**config.mk**
```make
export PLATFORM = ihp-sg13g2
export DESIGN_NAME = i_mem_loader
export DESIGN_NICKNAME = d
export VERILOG_FILES = /design/src/rtl/i_mem_loader.sv
export SDC_FILE = /design/constraint.sdc
export NUM_CORES = 1
export LEC_CHECK = 0
export BUFFER_PORTS_ARGS = -buffer_cell sg13g2_buf_4
export CAP_MARGIN = 20
export CORE_UTILIZATION = 47
export DETAILED_ROUTE_END_ITERATION = 16
export GPL_ROUTABILITY_DRIVEN = 0
export PLACE_DENSITY_LB_ADDON = 0.2
export SKIP_LAST_GASP = 1
export SYNTH_ARGS = -nofsm -noshare
export SYNTH_HDL_FRONTEND = slang
export SYNTH_SLANG_ARGS = --single-unit
```
**constraint.sdc**
```tcl
create_clock -name clk -period 1.55 [get_ports clk]
set_input_delay 0.0775 -clock clk [delete_from_list [all_inputs] [get_ports clk]]
set_output_delay 0.0775 -clock clk [all_outputs]
set_load 0.02 [all_outputs]
```
**src/rtl/i_mem_loader.sv**
```systemverilog
// Instruction-memory loader: receives a length-prefixed byte stream and writes 16-bit words.
// Optional trailing checksum byte enabled by defining LOADER_CHECKSUM_EN.
module i_mem_loader #(
    parameter int                    ADDR_WIDTH = 16,
    parameter logic [ADDR_WIDTH-1:0] BASE_ADDR  = '0
) (
    input  logic                  clk,
    input  logic                  rst,
    input  logic                  start,
    input  logic [7:0]            rx_data,
    input  logic                  rx_valid,
    output logic                  rx_ready,
    output logic [ADDR_WIDTH-1:0] w_addr,
    output logic [15:0]           din,
    output logic                  w_en,
    output logic                  cpu_rst,
    output logic                  busy,
    output logic                  done,
    output logic                  error
);

    // state  | meaning
    // IDLE   | waiting for start after reset
    // LEN_HI | expecting high byte of word count
    // LEN_LO | expecting low byte of word count
    // DAT_HI | expecting high byte of next word
    // DAT_LO | expecting low byte; write issued next cycle
    // CHK    | expecting checksum byte (checksum build only)
    // DONE   | last load succeeded
    // ERROR  | last load failed its checksum
`ifdef LOADER_CHECKSUM_EN
    typedef enum logic [2:0] {
        S_IDLE = 3'd0, S_LEN_HI = 3'd1, S_LEN_LO = 3'd2, S_DAT_HI = 3'd3,
        S_DAT_LO = 3'd4, S_CHK = 3'd5, S_DONE = 3'd6, S_ERROR = 3'd7
    } state_t;
    localparam state_t S_AFTER_DATA = S_CHK;
`else
    typedef enum logic [2:0] {
        S_IDLE = 3'd0, S_LEN_HI = 3'd1, S_LEN_LO = 3'd2, S_DAT_HI = 3'd3,
        S_DAT_LO = 3'd4, S_DONE = 3'd6, S_ERROR = 3'd7
    } state_t;
    localparam state_t S_AFTER_DATA = S_DONE;
`endif

    state_t                state, state_nxt;
    logic                  accept;
    logic                  start_acc;
    logic [7:0]            len_hi;
    logic [15:0]           words_left;
    logic [7:0]            data_hi;
    logic [ADDR_WIDTH-1:0] wr_ptr;
`ifdef LOADER_CHECKSUM_EN
    logic [7:0]            chk_sum;
`endif

    assign accept    = rx_valid & rx_ready;
    assign start_acc = start & ~busy;

    always_ff @(posedge clk) begin
        if (rst) state <= S_IDLE;
        else     state <= state_nxt;
    end

    always_comb begin
        state_nxt = state;
        case (state)
            S_IDLE, S_DONE, S_ERROR: if (start) state_nxt = S_LEN_HI;
            S_LEN_HI: if (accept) state_nxt = S_LEN_LO;
            S_LEN_LO: if (accept) state_nxt = ({len_hi, rx_data} == 16'd0) ? S_AFTER_DATA : S_DAT_HI;
            S_DAT_HI: if (accept) state_nxt = S_DAT_LO;
            // words_left is a down-counter; terminal count 1 means this is the last word
            S_DAT_LO: if (accept) state_nxt = (words_left == 16'd1) ? S_AFTER_DATA : S_DAT_HI;
`ifdef LOADER_CHECKSUM_EN
            S_CHK:    if (accept) state_nxt = (rx_data == chk_sum) ? S_DONE : S_ERROR;
`endif
            default:  state_nxt = S_IDLE;
        endcase
    end

    always_comb begin
        rx_ready = 1'b0;
        busy     = 1'b0;
        done     = 1'b0;
        error    = 1'b0;
        case (state)
            S_LEN_HI, S_LEN_LO, S_DAT_HI, S_DAT_LO: begin
                rx_ready = 1'b1;
                busy     = 1'b1;
            end
`ifdef LOADER_CHECKSUM_EN
            S_CHK: begin
                rx_ready = 1'b1;
                busy     = 1'b1;
            end
            S_ERROR: error = 1'b1;
`endif
            S_DONE:  done = 1'b1;
            default: ;
        endcase
        cpu_rst = busy | (state == S_ERROR);
    end

    always_ff @(posedge clk) begin
        if (rst) begin
            len_hi     <= '0;
            words_left <= '0;
            data_hi    <= '0;
            wr_ptr     <= BASE_ADDR;
            w_addr     <= BASE_ADDR;
            din        <= '0;
            w_en       <= 1'b0;
`ifdef LOADER_CHECKSUM_EN
            chk_sum    <= '0;
`endif
        end else begin
            w_en <= 1'b0;
            if (start_acc) begin
                wr_ptr <= BASE_ADDR;
`ifdef LOADER_CHECKSUM_EN
                chk_sum <= '0;
`endif
            end
            if (accept) begin
                case (state)
                    S_LEN_HI: len_hi <= rx_data;
                    S_LEN_LO: words_left <= {len_hi, rx_data};
                    S_DAT_HI: begin
                        data_hi <= rx_data;
`ifdef LOADER_CHECKSUM_EN
                        chk_sum <= chk_sum + rx_data;
`endif
                    end
                    S_DAT_LO: begin
                        w_en       <= 1'b1;
                        din        <= {data_hi, rx_data};
                        w_addr     <= wr_ptr;
                        wr_ptr     <= wr_ptr + 1'b1;
                        words_left <= words_left - 16'd1;
`ifdef LOADER_CHECKSUM_EN
                        chk_sum    <= chk_sum + rx_data;
`endif
                    end
                    default: ;
                endcase
            end
        end
    end

endmodule

```
== Word level (Yosys, flattened, before mapping) ==
Index checks and enable logic that the tools add are counted.

* Bits in registers: 84
* Input port bits: 12
* Output and inout port bits: 38
* Logic and storage cells: 53

* Add/sub/neg operators: 2
* Equality and inequality tests: 12
* Muxes and demuxes: 15
* Bitwise operators: 5
* Reductions and logical operators: 11

{| class="wikitable"
|+ Operators by type and width
! kind !! number
|-
| $mux W16 || 3
|-
| $pmux W16 S2 || 1
|-
| $mux W3 || 7
|-
| $add A16 B1 Y16 const B || 1
|-
| $eq A16 B1 Y1 const B || 1
|-
| $logic_not A16 Y1 || 1
|-
| $sub A16 B1 Y16 const B || 1
|-
| $pmux W3 S5 || 1
|-
| $ne A2 B2 Y1 const B || 5
|-
| $eq A3 B3 Y1 const B || 3
|-
| $reduce_and A2 Y1 || 4
|-
| $eq A3 B2 Y1 const B || 2
|-
| $reduce_and A5 Y1 || 1
|-
| $reduce_or A4 Y1 || 1
|-
| $eq A3 B1 Y1 const B || 1
|-
| $logic_not A3 Y1 || 1
|-
| $mux W1 || 3
|-
| $reduce_or A3 Y1 || 1
|-
| $and A1 B1 Y1 || 2
|-
| $not A1 Y1 || 2
|-
| $reduce_bool A2 Y1 || 1
|-
| $reduce_or A2 Y1 || 1
|-
| $or A1 B1 Y1 || 1
|}

== Logic depth before layout (Yosys ltp) ==
Gate-level depths: netlist of run 1.

* Depth after elaboration: 8
* Gate-level depth with buffers: 8

== Worst setup path before layout of run 1 ==
OpenSTA, ideal clock, no wires.

* Path type: reg2reg
* Start: register state[1]
* End: register wr_ptr[13]
* Library setup time: 0.122 ns
* Data arrival time: 1.189 ns
* Required time: 1.428 ns
* Slack: 0.239 ns
* Stages on the path, launching flop included: 9
* Period minus slack after synthesis: 1.311 ns
* Cells stage by stage: dfrbpq_1 buf_8 nand2b_1 buf_4 nor4_2 nand4_1 buf_4 nor3_2 mux2_1

* Longest elaborated chain between the ends: 8

{| class="wikitable"
|+ Ends and longest elaborated chain
! item !! line !! source
|-
| from (decl) || 45 || <nowiki>state_t state, state_nxt;</nowiki>
|-
| from (signal assigned) || 61 || <nowiki>else state <= state_nxt;</nowiki>
|-
| $eq A3 B3 Y1 (tied with other cells) || 85, 124 ||
|-
| $reduce_or A4 Y1 || 85 || <nowiki>case (state)</nowiki>
|-
| $mux W1 || 85 ||
|-
| $not A1 Y1 || 57 || <nowiki>assign start_acc = start & ~busy;</nowiki>
|-
| $and A1 B1 Y1 || 57 ||
|-
| $mux W16 || 117 || <nowiki>if (start_acc) begin</nowiki>
|-
| $mux W16 || 124 || <nowiki>case (state)</nowiki>
|-
| $mux W16 * || 123 || <nowiki>if (accept) begin</nowiki>
|-
| to (signal assigned) || 137 || <nowiki>wr_ptr <= wr_ptr + 1'b1;</nowiki>
|-
| to (decl) || 51 || <nowiki>logic [ADDR_WIDTH-1:0] wr_ptr;</nowiki>
|}

Every way passes the cells marked *; elsewhere a longest branch is shown, timed or not.
A chain may end at the register's enable or synchronous reset.

== Worst setup path in the final report of run 1 ==
* Start: register state[2]
* End: register words_left[3]

* Longest elaborated chain between the ends: 5

{| class="wikitable"
|+ Ends and longest elaborated chain
! item !! line !! source
|-
| $eq A3 B3 Y1 (tied with other cells) || 85, 124 ||
|-
| $reduce_or A4 Y1 || 85 ||
|-
| $mux W1 || 85 ||
|-
| $and A1 B1 Y1 || 56 || <nowiki>assign accept = rx_valid & rx_ready;</nowiki>
|-
| $reduce_and A2 Y1 (no line) || -- ||
|-
| to (signal assigned) || 126 || <nowiki>S_LEN_LO: words_left <= {len_hi, rx_data};</nowiki>
|-
| to (signal assigned) || 138 || <nowiki>words_left <= words_left - 16'd1;</nowiki>
|-
| to (decl) || 49 || <nowiki>logic [15:0] words_left;</nowiki>
|}

Parallel ways exist; a longest one is shown, timed or not.

==> impl_results.md, run 1 <==
* Status: finished, violations left
* Failing checks: fanout limit
* Clock-pin slew of the registers on the worst-case setup and hold paths at 0.03 ns
* Fin Hold WS at 0.0918 ns
* Commonest non-fill, non-tap cell in the layout: nand2_1
* Finished Core Util at 0.610
* Number of vias per cell at ~5.7
* Slowest CP cell: nand2b_1
* Yosys cell types at 33
* TAP cells at 0
* PnR worst setup slack at about 0.15 ns
* Initial antenna violation count at 0
* Hold depth at 5
* R2r startpoint: state[2]
* DP HPWL at 11800 um
* Worst-margin pin slew at roughly 0.32 ns
* Most used cell, CP: buf_1
* DIE HEIGHT at 165 um
* Post-synthesis average cell area at 15.5 um^2
* Worst vdd ir at approximately 5.6 mV
* Max Clk Rate at 0.712 GHz
* Seq/Total Area, Yosys at 0.520
* Row cnt at 33
* DRT iter0 DRCs at 250
* Synthesized instance count at approximately 500
* Core footprint at ~16000 um^2
* First-pass GRT wire length at around 25000 um
* I/O Pins at 50
* Headroom to the max-slew limit at 0.874
* Drt drc at 0
* Setup TNS at 0 ns
* Final number of hold-violating endpoints at 0
* Largest net degree at the start of global routing at 17
* Reg2reg setup slack at around 0.15 ns
* Pwr dens at about 470 nW/um^2
* Worst Hold Class: in2reg
* Critical Path Start Type: flop
* Die width at about 160 um
* Initial core utilization at 0.491
* R2r worst-path depth at 7
* Worst EP required at between 1.5 and 2 ns
* Unrepaired setup endpoints after global routing: false
* Syn Std Cell Area at between 7000 and 8000 um^2
* Filler instances at around 860
* Pre-antenna DRT Iters at 4
* Min-delay src: start
* Crit path arrival time at around 1.6 ns
* Yosys reg bits at between 80 and 90
* Delay-heaviest family, CP: simple AND/OR/NAND/NOR gates
* Total CTS buffers at 17
* Fin crit period at 1.40 ns
* Max-fanout violation count at 1
* Layout area overhead at 24.2%
* PortBufs at 48
* Max incr delay on CP at between 0.2 and 0.3 ns
* Fin crit share at 0.906
* Clk buf depth at 2
* Post-DR wirelength/cell at approximately 22 um
* CP max FO at 8
* CP Cell Sequence: buf_1 -> nor2b_1 -> nand2b_1 -> buf_1 -> o21ai_1 -> a22oi_1 -> nor2_1
* Leakage at approximately 440 nW
* Overall routing resource usage at 0.0819
* TritonCTS clock tree: built
* Vias after detailed routing at 3926
* Worst skew pair latency at approximately 0.34 ns
* Total gr overflow at 0
* Fraction of layout cells with a size suffix above 1 at 0.110
* Diode count at 0
* Setup Viol. Count Final at 0
* Dpl ws at between 0.1 and 0.15 ns
* Synth warn at 1
* CP Capture Type: flop
* CTS H-tree lvls at 4
* Commonest non-fill, non-tap cells in the layout: nand2_1 (113), dfrbpq_1 (84), tiehi (84), a21oi_1 (67), buf_4 (49)
* Final-stage net count at a little under 700
* Routed Wire Length at 15300 um
* Detail Route Antenna Nets at 0
* Die ar. at roughly 27000 um^2
* Clock tree root buffer cell: buf_4
* Kind of critical path: reg2reg
* Bufs and invs on worst path at 2
* # clock sinks at between 80 and 90
* Worst R2R End: words_left[3]
* Worst Hold Endpoint: state[0]
* Setup Skew at between 0.005 and 0.006 ns
* Pins Over Slew Limit at 0
* Number of global-route vias before repair at 4005
* Max cap viols at 0
[repair_timing]
action | in CTS | in global routing
hold buffers | 9 | 0
setup buffers | 0 | 0
hold endpoints to repair | 29 | 0
setup endpoints to repair | 0 | 1
gates resized for setup | 0 | 1
[routing by layer]
layer / vias up / share of wire / GRT usage / wire length, um
Metal2: 1772 / 0.53 / 0.211 / 8120
Metal3: 93 / 0.44 / 0.125 / 6690
Metal1: 2059 / - / - / -
Metal5: - / 0.0014 / 0 / 21
Metal4: 2 / 0.034 / 0.000845 / 516
[worst max path at each step]
stage | startpoint | to | slack (ns) | cells past startpoint
floorplan | state[1] | wr_ptr[13] | 0.24 | 8
global placement | state[2] | din[11] | 0.18 | 7
detailed placement | state[2] | w_addr[2] | 0.15 | 7
CTS | state[2] | w_addr[2] | 0.14 | 7
global route | state[2] | words_left[3] | 0.03 | 7
finish | state[2] | words_left[3] | 0.15 | 7
[where the power goes]
group          switching, W  internal [W]
registers         0.0000136       0.00296
clock network      0.000585      0.000802
logic              0.000161     0.0000965
[area by class of cell]
cell class                 count  area, um^2  share of cell area
clock buffer                  17         392              0.0399
clock inverter                12        65.3             0.00665
inverter                      15        81.6             0.00831
multi-input combinational    368        3360               0.342
sequential                    84        4120               0.419
tie                           85         617              0.0628
timing repair buffer         103        1190               0.121
[worst reg2reg max path, stage by stage, from the launching register on]
cell and delay (ns):
dfrbpq_1 0.24, buf_1 0.18, nor2b_1 0.21, nand2b_1 0.27, buf_1 0.14, o21ai_1 0.10
a22oi_1 0.07, nor2_1 0.06
[through the flow]
| step | area (um^2) | instances | power [W] |
|---|---|---|---|
| after floorplan | 8510 | 593 | 0.00316 |
| final | 9820 | 684 | 0.00461 |
| after global placement | 9210 | 646 | 0.00323 |
| after CTS | 9820 | 684 | 0.00464 |
| after detailed placement | 9210 | 646 | 0.00324 |
| after global routing | 9820 | 684 | 0.00477 |
[sequential cells by signal, summed over array words and instances (netlist names)]
| register | flops |
|---|---|
| din | 16 |
| len_hi | 8 |
| wr_ptr | 16 |
| data_hi | 8 |
| words_left | 16 |
| state | 3 |
| w_addr | 16 |
| w_en | 1 |
[Yosys cell counts, drive strengths merged]
cell,number,area [um^2]
or4,3,43.5
nand3b,3,38.1
or2,9,81.6
and3,4,50.8
o21ai,24,218
dfrbpq,84,4120
buf,41,339
nand2,114,827
xor2,2,29.0
a21oi,67,608
xnor2,3,43.5
nor2b,6,54.4
tielo,1,7.26
tiehi,1,7.26
nor2,33,240
nand4,9,98.0
nand2b,9,87.1
and2,10,90.7
nor3,10,98.0
mux2,8,145
nor4,11,142
or3,2,25.4
a21o,2,25.4
a221oi,7,102
a22oi,12,130
inv,15,81.6
nand3,20,181
[logic make-up after synthesis]
kind of cell,synth area share
AND/OR/NAND/NOR,0.260
AO/OA/AOI/OAI,0.137
flip-flops,0.520
buffers and inverters,0.0532
multiplexers,0.0184
XOR/XNOR,0.00918
other,0.00184
(Power assumes the default switching activity.)
==> run 2, diff against run 1 <==
--- a/config.mk
+++ b/config.mk
@@ -7,6 +7,7 @@
 export LEC_CHECK = 0
-export BUFFER_PORTS_ARGS = -buffer_cell sg13g2_buf_4
 export CAP_MARGIN = 20
 export CORE_UTILIZATION = 47
+export CTS_CLUSTER_SIZE = 5
 export DETAILED_ROUTE_END_ITERATION = 16
+export DONT_BUFFER_PORTS = 1
 export GPL_ROUTABILITY_DRIVEN = 0
==> constraint.sdc (replaced) <==
create_clock -name clk -period 1.55 [get_ports clk]
set_input_delay 0.2325 -clock clk [delete_from_list [all_inputs] [get_ports clk]]
set_output_delay 0.2325 -clock clk [all_outputs]
set_load 0.02 [all_outputs]
==> run 2 against run 1 <==
Net effect:
- the run still ends with fanout limit unresolved
- worst hold slack lost 0.084 ns
- flip-flop and latch count is the same
- cell count shrank 6.6%
- clock-buffer cell count is the same
- largest cell class unchanged
- clock skew shrank 0.0019 ns
- critical endpoint is now cpu_rst
- sequential power is essentially flat
- non-clock buffer count shrank 45
- final area shrank 6.4%
- combinational power shrank 9.7%
==> impl_results.md, run 2 (synthesis gave the netlist of run 1 again) <==
* Max cap viols at 0 (unchanged)
* Register Area at 4120 um^2 (unchanged)
* Commonest non-fill, non-tap cells in the layout: nand2_1 (113), dfrbpq_1 (84), tiehi (84), a21oi_1 (67), buf_1 (42) (was nand2_1 (113), dfrbpq_1 (84), tiehi (84), a21oi_1 (67), buf_4 (49))
* CP max FO at 7 (was 8)
* CP Capture Type: output pin (was flop)
* Failing checks: fanout limit (unchanged)
* Commonest non-fill, non-tap cell in the layout: nand2_1 (unchanged)
* Worst Hold Class: in2reg (unchanged)
* Clock share of power at 0.301 (about the same)
* Filler instances at 883 (was 863)
* Flop pwr share at 0.648 (was 0.644)
* Grt Metal3 use at 0.126 (was 0.125)
* Pwr dens at 498 nW/um^2 (was 470 nW/um^2)
* Finished Core Util at 0.571 (was 0.610)
* Area of the multi-input gates at 3360 um^2 (unchanged)
* Worst skew pair latency at 0.34 ns (about the same)
* Fin crit period at 1.43 ns (was 1.40 ns)
* Fraction of layout cells with a size suffix above 1 at 0.0360 (was 0.110)
* Total gr overflow at 0 (unchanged)
* Clk buf depth at 2 (unchanged)
* Layout area overhead at 16.2% (was 24.2%)
* Die ar. at 27100 um^2 (unchanged)
* Most used cell, CP: buf_1 (unchanged)
* Slowest CP cell: dfrbpq_1 (was nand2b_1)
* DP HPWL at 10800 um (was 11800 um)
* PortBufs at 0 (was 48)
* Pre-antenna DRT Iters at 4 (unchanged)
* Max incr delay on CP at 0.19 ns (was 0.27 ns)
* CTS H-tree lvls at 4 (unchanged)
* Initial antenna violation count at 0 (unchanged)
* Share of total power in combinational logic at 0.051 (was 0.056)
* Setup Viol. Count Final at 0 (unchanged)
* Status: finished, violations left (unchanged)
* Switching part of the total at 0.161 (was 0.165)
* DIE HEIGHT at 165 um (unchanged)
* Setup TNS at 0 ns (unchanged)
* Post-DR wirelength/cell at 24.8 um (was 22.4 um)
* Number of vias per cell at 5.98 (was 5.74)
* Leakage at 470 nW (was 440 nW)
* TAP cells at 0 (unchanged)
* Initial core utilization at 0.491 (unchanged)
* Diode count at 0 (unchanged)
* Detail Route Antenna Nets at 0 (unchanged)
* Bufs and invs on worst path at 2 (unchanged)
* GR Layer Usage Metal2 at 0.205 (was 0.211)
* Setup Skew at 0.00400 ns (was 0.00594 ns)
* Vias after detailed routing at 3824 (was 3926)
* Worst EP required at 1.32 ns (was 1.77 ns)
* Headroom to the max-slew limit at 0.857 (was 0.874)
* WL Metal4 at 514 um (was 516 um)
* Pins Over Slew Limit at 0 (unchanged)
* Metal4 usage in global routing at 0.00304 (was 0.000845)
* TritonCTS clock tree: built (unchanged)
* Unrepaired setup endpoints after global routing: false (unchanged)
* Routed Wire Length at 15800 um (was 15300 um)
* CP Cell Sequence: buf_1 -> buf_1 -> nor2b_1 -> o21ai_1 -> and2_1 (was buf_1 -> nor2b_1 -> nand2b_1 -> buf_1 -> o21ai_1 -> a22oi_1 -> nor2_1)
* GRT Max-Usage Layer: Metal2 (unchanged)
* Core footprint at 16100 um^2 (unchanged)
* First-pass GRT wire length at 25000 um (was 25400 um)
* Final-stage net count at 641 (was 686)
* Delay-heaviest family, CP: buffers and inverters (was simple AND/OR/NAND/NOR gates)
* Largest net degree at the start of global routing at 67 (was 17)
* # clock sinks at 84 (unchanged)
* Kind of critical path: reg2out (was reg2reg)
* Clock tree root buffer cell: buf_4 (unchanged)
* Metal2 WL at 8260 um (was 8120 um)
* Critical Path Start Type: flop (unchanged)
* Crit path arrival time at 1.20 ns (was 1.62 ns)
* I/O Pins at 50 (unchanged)
* Fin crit share at 0.923 (was 0.906)
* Max Clk Rate at 0.699 GHz (was 0.712 GHz)
* Worst-margin pin slew at 0.359 ns (was 0.317 ns)
* Drt drc at 0 (unchanged)
* Max-fanout violation count at 1 (unchanged)
* Clock-pin slew of the registers on the worst-case setup and hold paths at 0.04 ns (was 0.03 ns)
* DRT iter0 DRCs at 320 (was 250)
* Total CTS buffers at 17 (unchanged)
* Overall routing resource usage at 0.0814 (was 0.0819)
* Number of global-route vias before repair at 3809 (was 4005)
* Worst vdd ir at 8.36 mV (was 5.64 mV)
* Row cnt at 33 (unchanged)
* Final number of hold-violating endpoints at 0 (unchanged)
* Internal power at 0.00384 W (was 0.00385 W)
* WL Metal3 at 7050 um (was 6690 um)
* Reported net switching power at 0.000739 W (was 0.000759 W)
* Die width at 165 um (unchanged)
-- run 2: cell types whose count changed in the layout (fill, tap and decap cells not counted), sizes merged --
| cell | previous run | this run |
|---|---|---|
| buf | 111 | 60 |
| dlygate4sd3 | 9 | 15 |
-- run 2: worst paths after layout --
check	slack [ns]	from	depth (start not counted)	endpoint
max reg2reg	0.18	words_left[2]	5	words_left[9]
min reg2reg	0.30	data_hi[3]	2	data_hi[3]
min	0.008	rx_data[6]	2	len_hi[6]
max	0.12	state[1]	5	cpu_rst
-- run 2: power groups by stage --
stage / Combinational, W / Sequential, W / Clock [W]
finish: 0.000232 / 0.00297 / 0.00138
global route: 0.000259 / 0.00297 / 0.00150
CTS: 0.000210 / 0.00297 / 0.00140
detailed placement: 0.000169 / 0.00300 / 0
global placement: 0.000166 / 0.00300 / 0
floorplan: 0.000166 / 0.00299 / 0
-- run 2: routing by layer --
layer | vias to the layer above | part of all wire
Metal5 | - | 0
Metal4 | 0 | 0.032
Metal3 | 112 | 0.45
Metal2 | 1736 | 0.52
Metal1 | 1976 | -
-- run 2: layout make-up --
class / instances / area share
repair buffers: 58 / 0.0608
clock buffers: 17 / 0.0426
inverters: 15 / 0.00888
tie cells: 85 / 0.0671
flip-flops and latches: 84 / 0.448
multi-input cells: 368 / 0.366
clock inverters: 12 / 0.00711
-- run 2: what timing repair did --
item / CTS / global route
setup buffers: 0 / 0
endpoints found under the setup margin: 0 / 15
hold endpoints to repair: 67 / 4
resized for setup: 0 / 1
hold buffers: 11 / 4
-- run 2: per-stage QoR --
| stage | instance area, um^2 | total power, W | hold WS [ns] | cells | worst slack (ns) |
|---|---|---|---|---|---|
| 2_1_floorplan | 8510 | 0.00316 | 0.273 | 593 | 0.231 |
| 3_3_place_gp | 8410 | 0.00317 | 0.281 | 584 | 0.157 |
| 3_5_place_dp | 8410 | 0.00317 | 0.289 | 584 | 0.139 |
| 4_1_cts | 9040 | 0.00458 | 0.000103 | 624 | 0.0201 |
| 5_1_grt | 9190 | 0.00473 | 0.00166 | 639 | 0.00174 |
| 6_report | 9190 | 0.00458 | 0.00794 | 639 | 0.120 |
==> run 3, diff against run 2 <==
- CELL_PAD_IN_SITES_DETAIL_PLACEMENT: default -> 1
- CELL_PAD_IN_SITES_GLOBAL_PLACEMENT: default -> 1
==> run 3 against run 2 <==
Net effect:
- the run still ends with fanout limit unresolved
- clock-buffer cell count did not move
- critical endpoint is now wr_ptr[15]
- register-to-register slack got worse by 0.02 ns
- via count shrank 0.44%
- clock skew rose by 0.0025 ns
- combinational power grew 3%
- die area stayed put
- total power is 0.82% higher
- setup slack improved by 0.042 ns
- non-clock buffer count grew 3
- sequential power about the same
- utilization is 0.48 points higher
- largest cell class unchanged
==> impl_results.md, run 3 (synthesis gave the netlist of run 1 again) <==
* Status: finished, violations left (unchanged)
* Failing checks: fanout limit (unchanged)
* CP Capture Type: flop (was output pin)
* Worst Hold Endpoint: din[6] (was len_hi[6])
* Non-filler instance count after layout at 642 (was 639)
* Fin crit period at 1.39 ns (was 1.43 ns)
* Core footprint at 16100 um^2 (unchanged)
* Max-fanout violation count at 1 (unchanged)
* Final-stage net count at 644 (was 641)
* Setup Viol. Count Final at 0 (unchanged)
* Reg2reg setup slack at 0.16 ns (was 0.18 ns)
* Max cap viols at 0 (unchanged)
* Worst EP required at 1.76 ns (was 1.32 ns)
* Largest net degree at the start of global routing at 59 (was 67)
* DP HPWL at 11500 um (was 10800 um)
* Crit path arrival time at 1.59 ns (was 1.20 ns)
* Hold depth at 2 (unchanged)
* Total CTS buffers at 17 (unchanged)
* Vias after detailed routing at 3807 (was 3824)
* Total gr overflow at 0 (unchanged)
* R2r startpoint: state[2] (was words_left[2])
* Worst skew pair latency at 0.34 ns (about the same)
* Dpl ws at 0.149 ns (was 0.139 ns)
* DIE HEIGHT at 165 um (unchanged)
* Initial antenna violation count at 0 (unchanged)
* Number of global-route vias before repair at 4025 (was 3809)
* Die ar. at 27100 um^2 (unchanged)
* Setup TNS at 0 ns (unchanged)
* DRT iter0 DRCs at 198 (was 320)
* Commonest non-fill, non-tap cell in the layout: nand2_1 (unchanged)
* Worst R2R End: wr_ptr[15] (was words_left[9])
* First-pass GRT wire length at 26300 um (was 25000 um)
* Headroom to the max-slew limit at 0.854 (was 0.857)
* Final Power at 0.00462 W (was 0.00458 W)
* Layout area overhead at 17.2% (was 16.2%)
* Clock tree root buffer cell: buf_4 (unchanged)
* Die width at 165 um (unchanged)
* Pre-antenna DRT Iters at 4 (unchanged)
* Fin crit share at 0.896 (was 0.923)
* Critical Path Start Type: flop (unchanged)
* Min-delay src: rx_data[6] (unchanged)
* Filler instances at 1105 (was 883)
* Clock-pin slew of the registers on the worst-case setup and hold paths at 0.04 ns (about the same)
* I/O Pins at 50 (unchanged)
* Drt drc at 0 (unchanged)
* Row cnt at 33 (unchanged)
* Worst-margin pin slew at 0.365 ns (was 0.359 ns)
* Diode count at 0 (unchanged)
* # clock sinks at 84 (unchanged)
* Clk buf depth at 2 (unchanged)
* Commonest non-fill, non-tap cells in the layout: nand2_1 (114), dfrbpq_1 (84), tiehi (84), a21oi_1 (67), buf_1 (36) (was nand2_1 (113), dfrbpq_1 (84), tiehi (84), a21oi_1 (67), buf_1 (42))
* Worst vdd ir at 15.9 mV (was 8.36 mV)
* Post-DR wirelength/cell at 26.3 um (was 24.8 um)
* PortBufs at 0 (unchanged)
* PnR worst setup slack at 0.162 ns (was 0.120 ns)
* R2r worst-path depth at 6 (was 5)
* Metal2 WL at 9200 um (was 8260 um)
* WL Metal4 at 454 um (was 514 um)
* Pins Over Slew Limit at 0 (unchanged)
* Fraction of layout cells with a size suffix above 1 at 0.0421 (was 0.0360)
* Number of vias per cell at 5.93 (was 5.98)
* Pwr dens at 498 nW/um^2 (about the same)
* TritonCTS clock tree: built (unchanged)
* Unrepaired setup endpoints after global routing: true (was false)
* Final number of hold-violating endpoints at 0 (unchanged)
* TAP cells at 0 (unchanged)
* Overall routing resource usage at 0.0857 (was 0.0814)
* Worst Hold Class: in2reg (unchanged)
* Crit path launch: state[2] (was state[1])
* CTS H-tree lvls at 4 (unchanged)
* Post-Place Cells at 583 (was 584)
* Max Clk Rate at 0.720 GHz (was 0.699 GHz)
* Leakage at 401 nW (was 470 nW)
* Initial core utilization at 0.491 (unchanged)
* Routed Wire Length at 16900 um (was 15800 um)
* Kind of critical path: reg2reg (was reg2out)
* WL Metal3 at 7240 um (was 7050 um)
* Detail Route Antenna Nets at 0 (unchanged)
* CP max FO at 8 (was 7)
* Setup Skew at 0.00648 ns (was 0.00400 ns)
* Top routing layer used: Metal5 (was Metal4)
## run 3: worst max-delay path, cell delays in order, from the launching register on
cell and delay (ns):
dfrbpq_1 0.26, nand2b_1 0.21, nor4_2 0.22, nand4_1 0.14, buf_1 0.16, or4_1 0.21
o21ai_1 0.05
## run 3: metal layers
| metal | track usage | vias up |
|---|---|---|
| Metal2 | 0.224 | 1761 |
| Metal4 | 0.00220 | 2 |
| Metal3 | 0.128 | 74 |
| Metal5 | 0 | - |
| Metal1 | - | 1970 |
## run 3: layout make-up
cell class	count	area (um^2)	share of cell area
timing repair buffer	61	633	0.0683
tie	85	617	0.0665
inverter	15	81.6	0.00881
multi-input combinational	368	3370	0.363
clock buffer	17	392	0.0423
clock inverter	12	65.3	0.00705
sequential	84	4120	0.444
## run 3: worst max-delay path by stage
stage | cells past startpoint | endpoint | slack [ns]
floorplan | 7 | wr_ptr[13] | 0.23
CTS | 5 | len_hi[7] | 0.09
finish | 6 | wr_ptr[15] | 0.16
detailed placement | 5 | len_hi[7] | 0.15
global route | 6 | din[5] | -0.01
global placement | 5 | len_hi[5] | 0.24
## run 3: power breakdown
part	switching [W]	total, W	internal [W]
Sequential	0.0000127	0.00297	0.00296
Clock	0.000606	0.00141	0.000802
Combinational	0.000153	0.000240	0.0000868
Total	0.000772	0.00462	0.00384
## run 3: repair_timing
item | 4_1_cts | 5_1_grt
gates resized for setup | 0 | 1
setup buffers | 0 | 0
endpoints found under the hold margin | 59 | 9
hold buffers | 12 | 8
endpoints found under the setup margin | 0 | 7
## run 3: through the flow
step	cell area [um^2]	hold slack, ns	utilization
finish	9270	0.0116	0.576
global route	9270	0.000558	0.576
CTS	9060	0.0000917	0.562
detailed placement	8410	0.284	0.522
global placement	8410	0.280	0.522
floorplan	8510	0.273	-
